File: src/rtl/alarm_trigger.sv
// alarm_trigger: holds the armed flag, detects the once-per-second alarm match
// and runs the ring / snooze / stop state machine that drives the buzzer.
// Optional feature macro: ALARM_SNOOZE_EN. When it is undefined, the snooze
// state and its countdown are not built and snooze_button is ignored.
module alarm_trigger #(
    parameter int RING_SECONDS   = 60,
    parameter int SNOOZE_SECONDS = 300,
    parameter int MAX_SNOOZE     = 3,
    localparam int SC_W = (MAX_SNOOZE > 0) ? $clog2(MAX_SNOOZE + 1) : 1
) (
    input  logic            clk,
    input  logic            rst,
    input  logic            sec_tick,
    input  logic [4:0]      cur_hours,
    input  logic [5:0]      cur_minutes,
    input  logic [5:0]      cur_seconds,
    input  logic [4:0]      alarm_hours,
    input  logic [5:0]      alarm_minutes,
    input  logic            on_off_alarm,
    input  logic            ack_flag,
    input  logic            stop_button,
    input  logic            snooze_button,
    output logic            armed,
    output logic            buzzer,
    output logic            ringing,
    output logic            snoozing,
    output logic [SC_W-1:0] snooze_count
);

    localparam int RC_W = (RING_SECONDS > 1) ? $clog2(RING_SECONDS) : 1;
    localparam logic [RC_W-1:0] RING_LAST = RC_W'(RING_SECONDS - 1);
    localparam logic [SC_W-1:0] MAX_SC    = SC_W'(MAX_SNOOZE);

    typedef enum logic [1:0] {
        ST_IDLE    = 2'd0,
`ifdef ALARM_SNOOZE_EN
        ST_RINGING = 2'd1,
        ST_SNOOZE  = 2'd2
`else
        ST_RINGING = 2'd1
`endif
    } state_t;

    state_t            state_reg, state_next;
    logic [RC_W-1:0]   ring_cnt_reg, ring_cnt_next;
    logic              beep_phase_reg, beep_phase_next;
    logic [SC_W-1:0]   snooze_count_reg, snooze_count_next;
    logic              armed_reg, armed_next;
    logic              on_off_d_reg;
    logic              buzzer_reg;

`ifdef ALARM_SNOOZE_EN
    localparam int SZ_W = $clog2(SNOOZE_SECONDS + 1);
    localparam logic [SZ_W-1:0] SNZ_LOAD = SZ_W'(SNOOZE_SECONDS);
    logic [SZ_W-1:0]   snz_cnt_reg, snz_cnt_next;
`else
    // Without snooze hardware these inputs have no load.
    logic unused_snooze;
    assign unused_snooze = snooze_button ^ (SNOOZE_SECONDS > 0);
`endif

    logic toggle;
    logic disarm;
    logic time_match;
    logic match;

    // Arm toggling on the rising edge of the setting stage's request level,
    // and the per-second alarm match (out-of-range alarm times never match).
    always_comb begin
        toggle     = on_off_alarm & ~on_off_d_reg;
        armed_next = armed_reg ^ toggle;
        disarm     = armed_reg & toggle;
        time_match = (cur_hours == alarm_hours) && (cur_minutes == alarm_minutes) &&
                     (cur_seconds == 6'd0) && (alarm_hours <= 5'd23) &&
                     (alarm_minutes <= 6'd59);
        match      = sec_tick & armed_reg & ~ack_flag & time_match;
    end

    // Next-state logic; disarm overrides everything, then stop, snooze, tick.
    always_comb begin
        state_next        = state_reg;
        ring_cnt_next     = ring_cnt_reg;
        beep_phase_next   = beep_phase_reg;
        snooze_count_next = snooze_count_reg;
`ifdef ALARM_SNOOZE_EN
        snz_cnt_next      = snz_cnt_reg;
`endif
        if (disarm) begin
            state_next        = ST_IDLE;
            snooze_count_next = '0;
        end else begin
            case (state_reg)
                ST_IDLE: begin
                    if (match) begin
                        state_next        = ST_RINGING;
                        ring_cnt_next     = '0;
                        beep_phase_next   = 1'b1;
                        snooze_count_next = '0;
                    end
                end
                ST_RINGING: begin
                    if (stop_button) begin
                        state_next        = ST_IDLE;
                        snooze_count_next = '0;
`ifdef ALARM_SNOOZE_EN
                    end else if (snooze_button && (snooze_count_reg < MAX_SC)) begin
                        state_next        = ST_SNOOZE;
                        snooze_count_next = snooze_count_reg + 1'b1;
                        snz_cnt_next      = SNZ_LOAD;
`endif
                    end else if (sec_tick) begin
                        // Exit on the tick that would complete RING_SECONDS ticks.
                        if (ring_cnt_reg == RING_LAST) begin
                            state_next        = ST_IDLE;
                            snooze_count_next = '0;
                        end else begin
                            ring_cnt_next   = ring_cnt_reg + 1'b1;
                            beep_phase_next = ~beep_phase_reg;
                        end
                    end
                end
`ifdef ALARM_SNOOZE_EN
                ST_SNOOZE: begin
                    if (stop_button) begin
                        state_next        = ST_IDLE;
                        snooze_count_next = '0;
                    end else if (sec_tick) begin
                        if (snz_cnt_reg <= SZ_W'(1)) begin
                            state_next      = ST_RINGING;
                            ring_cnt_next   = '0;
                            beep_phase_next = 1'b1;
                            snz_cnt_next    = '0;
                        end else begin
                            snz_cnt_next = snz_cnt_reg - 1'b1;
                        end
                    end
                end
`endif
                default: begin
                    state_next        = ST_IDLE;
                    snooze_count_next = '0;
                end
            endcase
        end
    end

    // State, counters and the registered buzzer drive.
    always_ff @(posedge clk or negedge rst) begin
        if (!rst) begin
            state_reg        <= ST_IDLE;
            ring_cnt_reg     <= '0;
            beep_phase_reg   <= 1'b0;
            snooze_count_reg <= '0;
            armed_reg        <= 1'b0;
            on_off_d_reg     <= 1'b0;
            buzzer_reg       <= 1'b0;
        end else begin
            state_reg        <= state_next;
            ring_cnt_reg     <= ring_cnt_next;
            beep_phase_reg   <= beep_phase_next;
            snooze_count_reg <= snooze_count_next;
            armed_reg        <= armed_next;
            on_off_d_reg     <= on_off_alarm;
            buzzer_reg       <= (state_next == ST_RINGING) & beep_phase_next;
        end
    end

`ifdef ALARM_SNOOZE_EN
    // Snooze countdown register.
    always_ff @(posedge clk or negedge rst) begin
        if (!rst) begin
            snz_cnt_reg <= '0;
        end else begin
            snz_cnt_reg <= snz_cnt_next;
        end
    end

    assign snoozing     = (state_reg == ST_SNOOZE);
    assign snooze_count = snooze_count_reg;
`else
    assign snoozing     = 1'b0;
    assign snooze_count = snooze_count_reg;
`endif

    assign armed   = armed_reg;
    assign buzzer  = buzzer_reg;
    assign ringing = (state_reg == ST_RINGING);

endmodule
File: config.mk
export PLATFORM = asap7
export DESIGN_NAME = alarm_trigger
export DESIGN_NICKNAME = d
export VERILOG_FILES = /design/src/rtl/alarm_trigger.sv
export SDC_FILE = /design/constraint.sdc
export NUM_CORES = 1
export LEC_CHECK = 0
export ABC_AREA = 1
export BUFFER_PORTS_ARGS = -buffer_cell BUFx3_ASAP7_75t_R
export CAP_MARGIN = 20
export CORE_UTILIZATION = 33
export CORNER = BC
export DETAILED_ROUTE_END_ITERATION = 10
export PLACE_DENSITY_LB_ADDON = 0.05
export SLEW_MARGIN = 20
export SYNTH_ARGS = -nofsm -noshare
export SYNTH_HDL_FRONTEND = slang
export SYNTH_SLANG_ARGS = --single-unit
File: constraint.sdc
# times in ps, capacitances in fF
create_clock -name clk -period 274 [get_ports clk]
set_clock_uncertainty 5 [all_clocks]
set_input_delay 54.8 -clock clk [delete_from_list [all_inputs] [get_ports clk]]
set_output_delay 54.8 -clock clk [all_outputs]
set_load 1 [all_outputs]
**Yosys cells after proc, flatten, opt, wreduce, memory -nomap -nowiden**

Index checks and enable logic that the tools add are counted.

- Flip-flop bits (word level): 14
- Bits of input ports: 35
- Output and inout bits: 6
- Word-level logic and storage cells: 65

- $add $sub $neg: 1
- $lt $le $gt $ge: 2
- Eq/ne operators: 12
- Mux-type cells: 23
- Bitwise operators: 11
- Reduce and logical (&&, ||, !) cells: 9

Operators with widths:

| kind | number |
|---|---|
| 6-bit two-way mux | 4 |
| 2-bit two-way mux | 10 |
| 6-bit case mux with 2 select lines | 1 |
| 2-bit != test, second input constant | 4 |
| 2-bit case mux with 2 select lines | 2 |
| 6-bit by 1-bit adder with 6-bit output, second input constant | 1 |
| 1-bit AND | 6 |
| 6-bit == test | 1 |
| 6-bit == test, second input constant | 1 |
| 6-bit less-or-equal comparator, second input constant | 1 |
| 6-bit zero test | 1 |
| 6-bit AND reduction | 1 |
| 5-bit == test | 1 |
| 5-bit less-or-equal comparator, second input constant | 1 |
| 1-bit two-way mux | 5 |
| 2-bit by 1-bit == test with 1-bit output, second input constant | 2 |
| 1-bit logical AND | 4 |
| 4-bit by 2-bit != test with 1-bit output, second input constant | 1 |
| 4-bit by 3-bit != test with 1-bit output, second input constant | 1 |
| 1-bit inverter | 4 |
| 3-bit != test, second input constant | 1 |
| 3-bit AND reduction | 1 |
| 2-bit zero test | 1 |
| 1-bit case mux with 2 select lines | 1 |
| 2 further kinds | 2 |

**Depth between registers and ports, before layout**

Gate-level depths: netlist of the first run.

- Depth after elaboration: 11
- Mapped depth: 9
- Gate-level depth less buffers: 9

**Worst setup path before layout of the first run**

OpenSTA, ideal clock, no wires.

- Path kind: register -> register
- From: register ring_cnt_reg[2]
- To: register ring_cnt_reg[4]
- Setup time: 15.3 ps
- Arrival time: 165.1 ps
- Required time: 253.7 ps
- Slack: 88.6 ps
- Stages on the path, launching flop included: 8
- Buffers on the path: 0
- Period minus slack after synthesis: 185.4 ps
- Cell sequence: DFFASRHQNx1 INVx3 OR3x1 OAI21x1 AOI21x1 INVx4 NOR2x2 OAI21x1

- Longest elaborated chain between the ends: 5

RTL lines:

| element | line | RTL |
|---|---|---|
| from (decl) | 45 | `logic [RC_W-1:0] ring_cnt_reg, ring_cnt_next;` |
| from (signal assigned) | 159 | `ring_cnt_reg <= ring_cnt_next;` |
| 6-bit by 1-bit adder with 6-bit output | 117 | `ring_cnt_next = ring_cnt_reg + 1'b1;` |
| 6-bit two-way mux | 113 | `if (ring_cnt_reg == RING_LAST) begin` |
| 6-bit two-way mux | 111 | `end else if (sec_tick) begin` |
| 6-bit two-way mux | 102 | `if (stop_button) begin` |
| 6-bit case mux with 2 select lines | 92 | `case (state_reg)` |

Parallel ways exist; a longest one is shown, timed or not. The select of a mux whose other input is x is not followed.
A chain may end at the register's enable or synchronous reset.

**Worst setup path after layout of the first run**

Same ends and word-level chain as after synthesis.

==> impl_metrics.yaml, run 1 <==
status:
  status: "complete, no violations"
synth:
  ys_ff_latch: 11
  syn_inst: 156
  netlist.area_leader.share_pct: 22.63
  ys_types: 28
  avgSynthCellArea_sq_um: 0.1181
  seq_area_frac_synth_pct: 22.63
  ys_warn_count: 1
  syn_area_sq_um: 18.43
  synth_largest_area_cell: "DFFASRHQNx1"
  synthTopCellsByArea: "DFFASRHQNx1 23%, NOR2x1 16%, NAND2x1 12%"
drt:
  drt_iter0_drc: 22
  drc: 0
  ant_nets: 0
  vias_per_cell: 5.236
  num_vias: 1351
  wl_m3_um: 148
  wl_m2_um: 158
  wire_per_inst_um: 1.384
  dr_wl_m4_um: 32
  dr.pass1.iters: 2
  wirelength_um: 357
placement:
  hpwlAfterDp_um: 310.5
  globalplace.congestion: 0.5324
  dp_slack_ps: 69.67
  io_buffers: 36
sta:
  fin_setup_tns_ps: 0
  min_period_ps: 200.0
  setup_ws_ps: 73.97
  rsz0062_at_grt: "no"
  setup_viol_count_final: 0
  drv_slew: 0
  final_hold_viol_count: 0
  max_freq_ghz: 4.999
  slew_headroom_pct: 79.13
  tightest_slew_ps: 66.79
  timing.final.crit_share_pct: 73.00
cts:
  clk_pin_slew_ps: 17
  insertion_delay_ps: 30
  tritoncts: "done"
  cts_hold_buffers: 0
  cts_buffers: 3
  clockBufferDepth: 2
  clockRootBuffer: "BUFx2"
  h-tree-depth: 1
  cts_setup_buffers: 0
  cts_num_sinks: 11
  post_cts_resized: 0
setup_path:
  end_kind: "register"
  r2r_cells: 7
  crit_fanout: 6
  cp_common_cell: "OAI21x1"
  critPathTopFamily: "compound AO/OA/AOI/OAI gates"
  start_kind: "register"
  worst_ep_required_time_ps: 285
  crit_arrival_ps: 211
  r2r-start: "ring_cnt_reg[2]$_DFFE_PN0P_"
  slowest_stage: "DFFASRHQNx1"
  cp_num_buf_inv: 2
  crit_path_max_incr_delay_ps: 53
  rr_endpoint: "ring_cnt_reg[4]$_DFFE_PN0P_"
  reg2reg_slack_ps: 74
  crit_chain: "INVx3, OR3x1, OAI21x1, AOI21x1, INVx4, NOR2x2, OAI21x1"
  worst-setup-path-type: "reg2reg"
global_routing:
  track_usage_pct: 5.254
  grt_pass1_vias: 1346
  grt_pass1_wl_um: 589
  overflow: 0
  grt_max_degree: 12
die:
  die_w_um: 9.473
  ioPinCount: 41
  rows: 27
  die_area_sq_um: 89.74
  fp.dieH_um: 9.473
  core_sq_um: 53.93
  start_util_pct: 34.17
pwr:
  power_switching_mw: 0.1048
  power_mw: 0.2595
  p_sw_share_pct: 40.37
  power_frac_seq_pct: 29.8
  p_per_area_mw_per_mm2: 10930
  clkPwrFrac_pct: 23.7
  leakage_nw: 13.13
  internal_power_mw: 0.1547
  peakVddDrop_mv: 2.565
  combPwrFrac_pct: 46.5
run:
  drv_cap: 0
worst_hold_path:
  min_path_type: "in2async"
layout:
  largest_register_ffs: 6
  final_nets: 240
  area_growth_syn_to_layout_pct: 28.80
  drive_gt1_share_pct: 32.35
  n_antenna_cell: 0
[per-stage QoR]
step	utilization [%]	hold WS [ps]	instance area, sq um	std cells
2_1_floorplan	-	32.90	18.95	168
3_3_place_gp	43.17	36.49	23.28	254
3_5_place_dp	43.17	37.28	23.28	254
4_1_cts	44.01	13.57	23.74	258
5_1_grt	44.01	13.69	23.74	258
6_report	44.01	14.30	23.74	258
[cells in the final DEF (no fill, tap or decap), types with 2 or more instances in the layout]
| master | n |
|---|---|
| AND2x2 | 3 |
| AND3x1 | 2 |
| BUFx3 | 36 |
| XNOR2x2 | 5 |
| NOR2x1 | 33 |
| INVx4 | 2 |
| TIELOx1 | 3 |
| NAND2x1 | 25 |
| NAND2x2 | 2 |
| XOR2x2 | 6 |
| OAI22x1 | 3 |
| DFFASRHQNx1 | 11 |
| AOI21x1 | 6 |
| INVx2 | 2 |
| TIEHIx1 | 11 |
| NAND3x1 | 6 |
| OAI21x1 | 11 |
| NOR2x2 | 2 |
| NOR3x1 | 3 |
| INVx1 | 19 |
| OR3x1 | 2 |
| BUFx2 | 3 |
| OA21x2 | 2 |
[power groups by stage]
stage | Combinational, mW | Sequential [mW] | Clock [mW]
after global routing | 0.127 | 0.0784 | 0.0641
after detailed placement | 0.121 | 0.0789 | 0
after CTS | 0.122 | 0.0775 | 0.0628
after global placement | 0.121 | 0.0785 | 0
after floorplan | 0.0906 | 0.0768 | 0
final | 0.121 | 0.0774 | 0.0614
[worst max path at each step]
stage | start | cells after the start | slack (ps) | end
detailed placement | alarm_minutes[0] | 10 | 70 | beep_phase_reg$_DFF_PN0_
floorplan | ring_cnt_reg[2]$_DFFE_PN0P_ | 7 | 89 | ring_cnt_reg[4]$_DFFE_PN0P_
CTS | ring_cnt_reg[2]$_DFFE_PN0P_ | 7 | 74 | ring_cnt_reg[4]$_DFFE_PN0P_
global placement | alarm_minutes[0] | 10 | 69 | buzzer$_DFF_PN0_
global route | ring_cnt_reg[2]$_DFFE_PN0P_ | 7 | 67 | ring_cnt_reg[4]$_DFFE_PN0P_
finish | ring_cnt_reg[2]$_DFFE_PN0P_ | 7 | 74 | ring_cnt_reg[4]$_DFFE_PN0P_
[cell type report]
cell class | instances | area, sq um
Clock buffer | 4 | 0.4520
Timing Repair Buffer | 36 | 3.149
Multi-Input combinational cell | 115 | 12.58
Fill cell | 294 | 30.20
Tap cell | 54 | 1.575
Inverter | 24 | 1.196
Tie cell | 14 | 0.6124
Sequential cell | 11 | 4.170
[layer usage]
layer | track usage, % | share of wire [%]
M4 | 2.821 | 9.0
M2 | 12.04 | 44
M6 | 0 | 0
M7 | 0 | 0
M5 | 1.547 | 5.0
M3 | 9.344 | 41
[worst reg2reg max path: cells and delay by family, from the launching register on]
kind	cells	stage delay, ps
AO/OA/AOI/OAI	3	57
flip-flops	1	53
AND/OR/NAND/NOR	2	40
buffers and inverters	2	32
[synth_stat cells]
| library cell | count |
|---|---|
| INVx3 | 1 |
| OAI21x1 | 11 |
| NOR2x1 | 33 |
| AND3x1 | 2 |
| AND2x4 | 1 |
| DFFASRHQNx1 | 11 |
| BUFx2 | 3 |
| AO21x1 | 1 |
| OR4x1 | 1 |
| AOI21x1 | 6 |
| NAND2x2 | 2 |
| AOI22x1 | 1 |
| NOR2x2 | 2 |
| XNOR2x2 | 5 |
| INVx2 | 2 |
| NAND2x1 | 25 |
| INVx4 | 2 |
| XOR2x2 | 6 |
| TIELOx1 | 1 |
| OR3x1 | 2 |
| OA21x2 | 2 |
| NOR3x1 | 3 |
| BUFx8 | 1 |
| AND2x2 | 3 |
| TIEHIx1 | 1 |
| INVx1 | 19 |
| OAI22x1 | 3 |
| NAND3x1 | 6 |
[logic make-up after synthesis]
family                    share of synthesized area (%)
AOI/OAI and AO/OA                                 15.51
xor gates and xnor gates                          9.573
buffers and inverters                             8.623
DFF                                               22.63
other                                            0.4747
and+or+nand+nor                                   43.20
No activity file was read; power rests on OpenSTA's default activity.
==> run 2: changes to the inputs <==
Settings changed: ABC_AREA 1 to 0.
Clock period 274 ps to 190 ps, I/O delays scaled along.
==> impl_metrics.yaml, run 2 <==
layout:
  mostFrequentLayoutCell: "BUFx3"
  drive_gt1_share_pct: 48.47
  post-route-util_pct: 47.00
  largest_register_ffs: 6
  stdcell_count: 211
  area_growth_syn_to_layout_pct: 39.29
  final_nets: 199
  layout_common_cells: "43 x BUFx3, 11 x DFFASRHQNx1, 11 x TIEHIx1"
  final_cell_area_sq_um: 19.90
  n_antenna_cell: 0
global_routing:
  grt_pass1_wl_um: 532
  track_usage_pct: 5.496
  overflow: 0
  grt_pass1_vias: 1184
  grt_max_degree: 12
die:
  die_area_sq_um: 73.62
  fp.dieH_um: 8.580
  die_w_um: 8.580
  start_util_pct: 33.75
  ioPinCount: 41
  rows: 24
  core_sq_um: 42.34
synth:
  synth-xor-area-share_pct: 11.22
  netlist.area_leader.share_pct: 29.18
  synth_comb_area_leader: "simple AND/OR/NAND/NOR gates"
  synthArstFlopShare_pct: 100.0
  avgSynthCellArea_sq_um: 0.1311
  syn_area_sq_um: 14.29
  yosys.area_share.simple_pct: 29.18
  syn_inst: 109
  ys.flop_type: "DFFASRHQNx1"
  synth_largest_area_cell: "DFFASRHQNx1"
  seq_area_frac_synth_pct: 29.18
  ys_types: 31
  ys_ff_latch: 11
  ys_warn_count: 1
  synth_most_common_cell: "DFFASRHQNx1"
  synthTopCellsByArea: "DFFASRHQNx1 29%, XNOR2x2 5.6%, XOR2x2 5.6%"
  synth_common_cells: "11 x DFFASRHQNx1, 9 x INVx1, 7 x AND4x1, 7 x BUFx2"
  synth_compound_area_share_pct: 23.06
  synthAdderAreaFrac_pct: 0
sta:
  fin_setup_tns_ps: 0
  rsz0062_at_grt: "no"
  drv_slew: 0
  min_period_ps: 177.0
  setup_viol_count_final: 0
  timing.final.crit_share_pct: 93.15
  hold_ws_ps: 8.849
  final_hold_viol_count: 0
  slew_headroom_pct: 81.90
  max_freq_ghz: 5.650
  tightest_slew_ps: 57.93
cts:
  clockRootBuffer: "BUFx2"
  insertion_delay_ps: 30
  post_cts_resized: 0
  cts_num_sinks: 11
  h-tree-depth: 1
  clockBufferDepth: 2
  clk_pin_slew_ps: 17
  tritoncts: "done"
  cts_buffers: 3
drt:
  wire_per_inst_um: 1.483
  drt_iter0_drc: 11
  vias_per_cell: 5.408
  ant_nets: 0
  num_vias: 1141
  wirelength_um: 313
  drc: 0
  dr.pass1.iters: 4
setup_path:
  cp-startpoint: "ring_cnt_reg[0]$_DFFE_PN0P_"
  end_kind: "register"
  r2r_cells: 5
  worst-setup-path-type: "reg2reg"
  r2r-start: "ring_cnt_reg[0]$_DFFE_PN0P_"
  start_kind: "register"
  crit_fanout: 3
  reg2reg_slack_ps: 13
  crit_arrival_ps: 190
  setup.worst_path.end: "ring_cnt_reg[5]$_DFFE_PN0P_"
  rr_endpoint: "ring_cnt_reg[5]$_DFFE_PN0P_"
  worst_ep_required_time_ps: 203
status:
  status: "complete, no violations"
placement:
  globalplace.congestion: 0.5051
  io_buffers: 36
  hpwlAfterDp_um: 268.2
  place_inst: 205
  post_dp_cell_area_sq_um: 19.46
worst_hold_path:
  min_path_type: "in2async"
pwr:
  leakage_nw: 11.67
  p_per_area_mw_per_mm2: 10430
  peakVddDrop_mv: 1.698
run:
  drv_cap: 0
==> run 2: final cells by class <==
type | count | area (sq um)
Multi-Input combinational cell | 79 | 9.069
Timing Repair Buffer | 45 | 3.907
Tap cell | 48 | 1.400
Inverter | 10 | 0.4520
Sequential cell | 11 | 4.170
Fill cell | 247 | 22.44
Tie cell | 14 | 0.6124
Clock buffer | 4 | 0.2916
==> run 2: logic make-up after synthesis <==
logic type | count (synthesis)
and+or+nand+nor | 43
xor gates and xnor gates | 10
buffers and inverters | 17
DFF | 11
other | 2
AOI/OAI and AO/OA | 26
==> run 2: worst min-delay path by stage <==
stage,startpoint,end,slack [ps],depth (start not counted)
2_1_floorplan,rst,armed$_DFF_PN0_,16,0
3_3_place_gp,on_off_alarm,on_off_d_reg$_DFF_PN0_,35,1
3_5_place_dp,on_off_alarm,on_off_d_reg$_DFF_PN0_,35,1
4_1_cts,on_off_alarm,on_off_d_reg$_DFF_PN0_,0.7,1
5_1_grt,rst,ring_cnt_reg[3]$_DFFE_PN0P_,9,2
6_report,rst,ring_cnt_reg[3]$_DFFE_PN0P_,9,2
==> run 2: metal layers <==
layer	wire [um]	vias to the layer above	GRT usage (%)	share of wire, %
M2	108	587	10.37	35
M3	146	55	10.59	47
M5	17	0	2.874	5.4
M6	0	0	0	0
M7	0	-	0	0
M1	-	484	-	-
M4	41	15	3.127	13
==> run 2: stage by stage <==
| stage | worst slack [ps] | total power, mW |
|---|---|---|
| after detailed placement | 11.73 | 0.1502 |
| final | 13.01 | 0.2075 |
| after floorplan | 5.543 | 0.1165 |
| after global routing | 8.449 | 0.2156 |
| after global placement | 11.68 | 0.1497 |
| after CTS | 11.75 | 0.2102 |
==> run 2: power breakdown <==
group	switching [mW]	total, mW	internal (mW)
logic	0.0340	0.0831	0.0491
clock network	0.0310	0.0589	0.0279
registers	0.00526	0.0655	0.0602
==> run 2: timing repair <==
| action | in CTS | in global routing |
|---|---|---|
| hold endpoints to repair | 11 | 1 |
| setup buffers | 0 | 0 |
| hold buffers | 1 | 1 |
==> run 2: worst max-delay path: stages, from the launching register on <==
cell,delay (ps)
DFFASRHQNx1,44
OR4x2,37
OR4x1,31
OR3x1,23
AOI21x1,9
AO21x2,13
==> run 3: changes to the inputs <==
Settings changed: ABC_AREA 0 to 1.
==> impl_metrics.yaml, run 3 (synthesized netlist as in run 1, its figures left out) <==
status:
  status: "complete, no violations"
die:
  die_area_sq_um: 89.74
  core_sq_um: 53.93
  rows: 27
  fp.dieH_um: 9.473
  die_w_um: 9.473
  start_util_pct: 34.17
  ioPinCount: 41
drt:
  num_vias: 1403
  ant_nets: 0
  dr.pass1.iters: 2
  drc: 0
  wire_per_inst_um: 1.405
  wirelength_um: 378
  drt_iter0_drc: 19
  vias_per_cell: 5.216
sta:
  tightest_slew_ps: 50.78
  max_freq_ghz: 5.482
  fin_setup_tns_ps: 0
  setup_viol_count_final: 0
  drv_slew: 0
  min_period_ps: 182.4
  hold_ws_ps: 8.682
  final_hold_viol_count: 0
  timing.final.crit_share_pct: 96.01
  slew_headroom_pct: 84.13
  rsz0062_at_grt: "no"
layout:
  fillCellCount: 315
  seqCellArea_sq_um: 4.170
  drive_gt1_share_pct: 35.81
  multi_input_area_sq_um: 12.58
  post-route-util_pct: 45.85
  mostFrequentLayoutCell: "BUFx3"
  n_antenna_cell: 0
  layout_common_cells: "44 x BUFx3, 33 x NOR2x1, 25 x NAND2x1"
  largest_register_ffs: 6
  area_growth_syn_to_layout_pct: 34.18
  final_nets: 251
worst_hold_path:
  min_path_type: "in2async"
setup_path:
  crit_fanout: 5
  worst-setup-path-type: "reg2reg"
  worst_ep_required_time_ps: 202
  end_kind: "register"
  start_kind: "register"
  crit_arrival_ps: 194
  r2r_cells: 7
placement:
  io_buffers: 36
  globalplace.congestion: 0.5342
  hpwlAfterDp_um: 328.6
pwr:
  internal_power_mw: 0.2380
  p_per_area_mw_per_mm2: 15940
  power_switching_mw: 0.1561
  combPwrFrac_pct: 49.6
  leakage_nw: 14.27
  clkPwrFrac_pct: 22.8
  power_frac_seq_pct: 27.7
  p_sw_share_pct: 39.62
  peakVddDrop_mv: 2.937
global_routing:
  grt_pass1_wl_um: 635
  track_usage_pct: 5.538
  grt_pass1_vias: 1449
  grt_max_degree: 12
  overflow: 0
cts:
  cts_num_sinks: 11
  h-tree-depth: 1
  clk_pin_slew_ps: 18
  post_cts_resized: 0
  cts_buffers: 3
  clockRootBuffer: "BUFx2"
  tritoncts: "done"
  clockBufferDepth: 2
  insertion_delay_ps: 31
run:
  drv_cap: 0
run 3: cell count changes in the layout (fill, tap and decap cells not counted), sizes merged, moves of 5 or more:
cell / previous run / this run
OR4: 6 / 1
NAND3: 1 / 6
NOR2: 6 / 35
OAI21: 3 / 11
INV: 10 / 24
AND4: 7 / 0
NAND2: 5 / 27
run 3: power by group through the flow:
stage | clock, mW | combinational (mW) | sequential, mW
after detailed placement | 0 | 0.193 | 0.111
final | 0.0898 | 0.195 | 0.109
after floorplan | 0 | 0.131 | 0.111
after global placement | 0 | 0.191 | 0.111
after CTS | 0.0914 | 0.194 | 0.109
after global routing | 0.0926 | 0.205 | 0.110
run 3: worst max-delay path: stages (launching register included):
cell and delay (ps):
DFFASRHQNx1 53, INVx3 11, OR3x1 26, OAI21x1 14, AOI21x1 20, INVx4 15, NOR2x2 13, AOI21x1 10
run 3: path summary, 6_finish.rpt:
path	startpoint	to	slack [ps]
max in group asynchronous	rst	ring_cnt_reg[0]$_DFFE_PN0P_	159
min reg2reg	ring_cnt_reg[4]$_DFFE_PN0P_	ring_cnt_reg[4]$_DFFE_PN0P_	45
max	ring_cnt_reg[2]$_DFFE_PN0P_	ring_cnt_reg[0]$_DFFE_PN0P_	8
min	rst	ring_cnt_reg[3]$_DFFE_PN0P_	9
min in group clk	on_off_alarm	on_off_d_reg$_DFF_PN0_	12
max reg2reg	ring_cnt_reg[2]$_DFFE_PN0P_	ring_cnt_reg[0]$_DFFE_PN0P_	8
run 3: what timing repair did:
item	CTS	global route
setup buffers	0	2
endpoints found under the setup margin	0	4
hold buffers	2	0
endpoints found under the hold margin	12	0
run 3: final cells by class:
| class | instances | share of cell area, % |
|---|---|---|
| Multi-Input combinational cell | 115 | 50.88 |
| Sequential cell | 11 | 16.86 |
| Timing Repair Buffer | 47 | 16.75 |
| Tap cell | 54 | 6.368 |
| Inverter | 24 | 4.835 |
| Tie cell | 14 | 2.476 |
| Clock buffer | 4 | 1.828 |
run 3: layer usage:
layer	global-route usage, %	wire length, um
M3	10.06	161
M7	0	0
M5	1.933	21
M6	0	0
M2	12.82	164
M4	2.266	30
run 3: stage by stage:
| stage | cells | setup slack [ps] | total power, mW | instance area, sq um |
|---|---|---|---|---|
| after floorplan | 168 | 4.600 | 0.2414 | 18.95 |
| after global routing | 269 | 0.8899 | 0.4082 | 24.73 |
| final | 269 | 7.590 | 0.3941 | 24.73 |
| after CTS | 267 | 5.650 | 0.3951 | 24.55 |
| after global placement | 261 | 3.115 | 0.3022 | 23.95 |
| after detailed placement | 261 | 2.192 | 0.3037 | 23.95 |
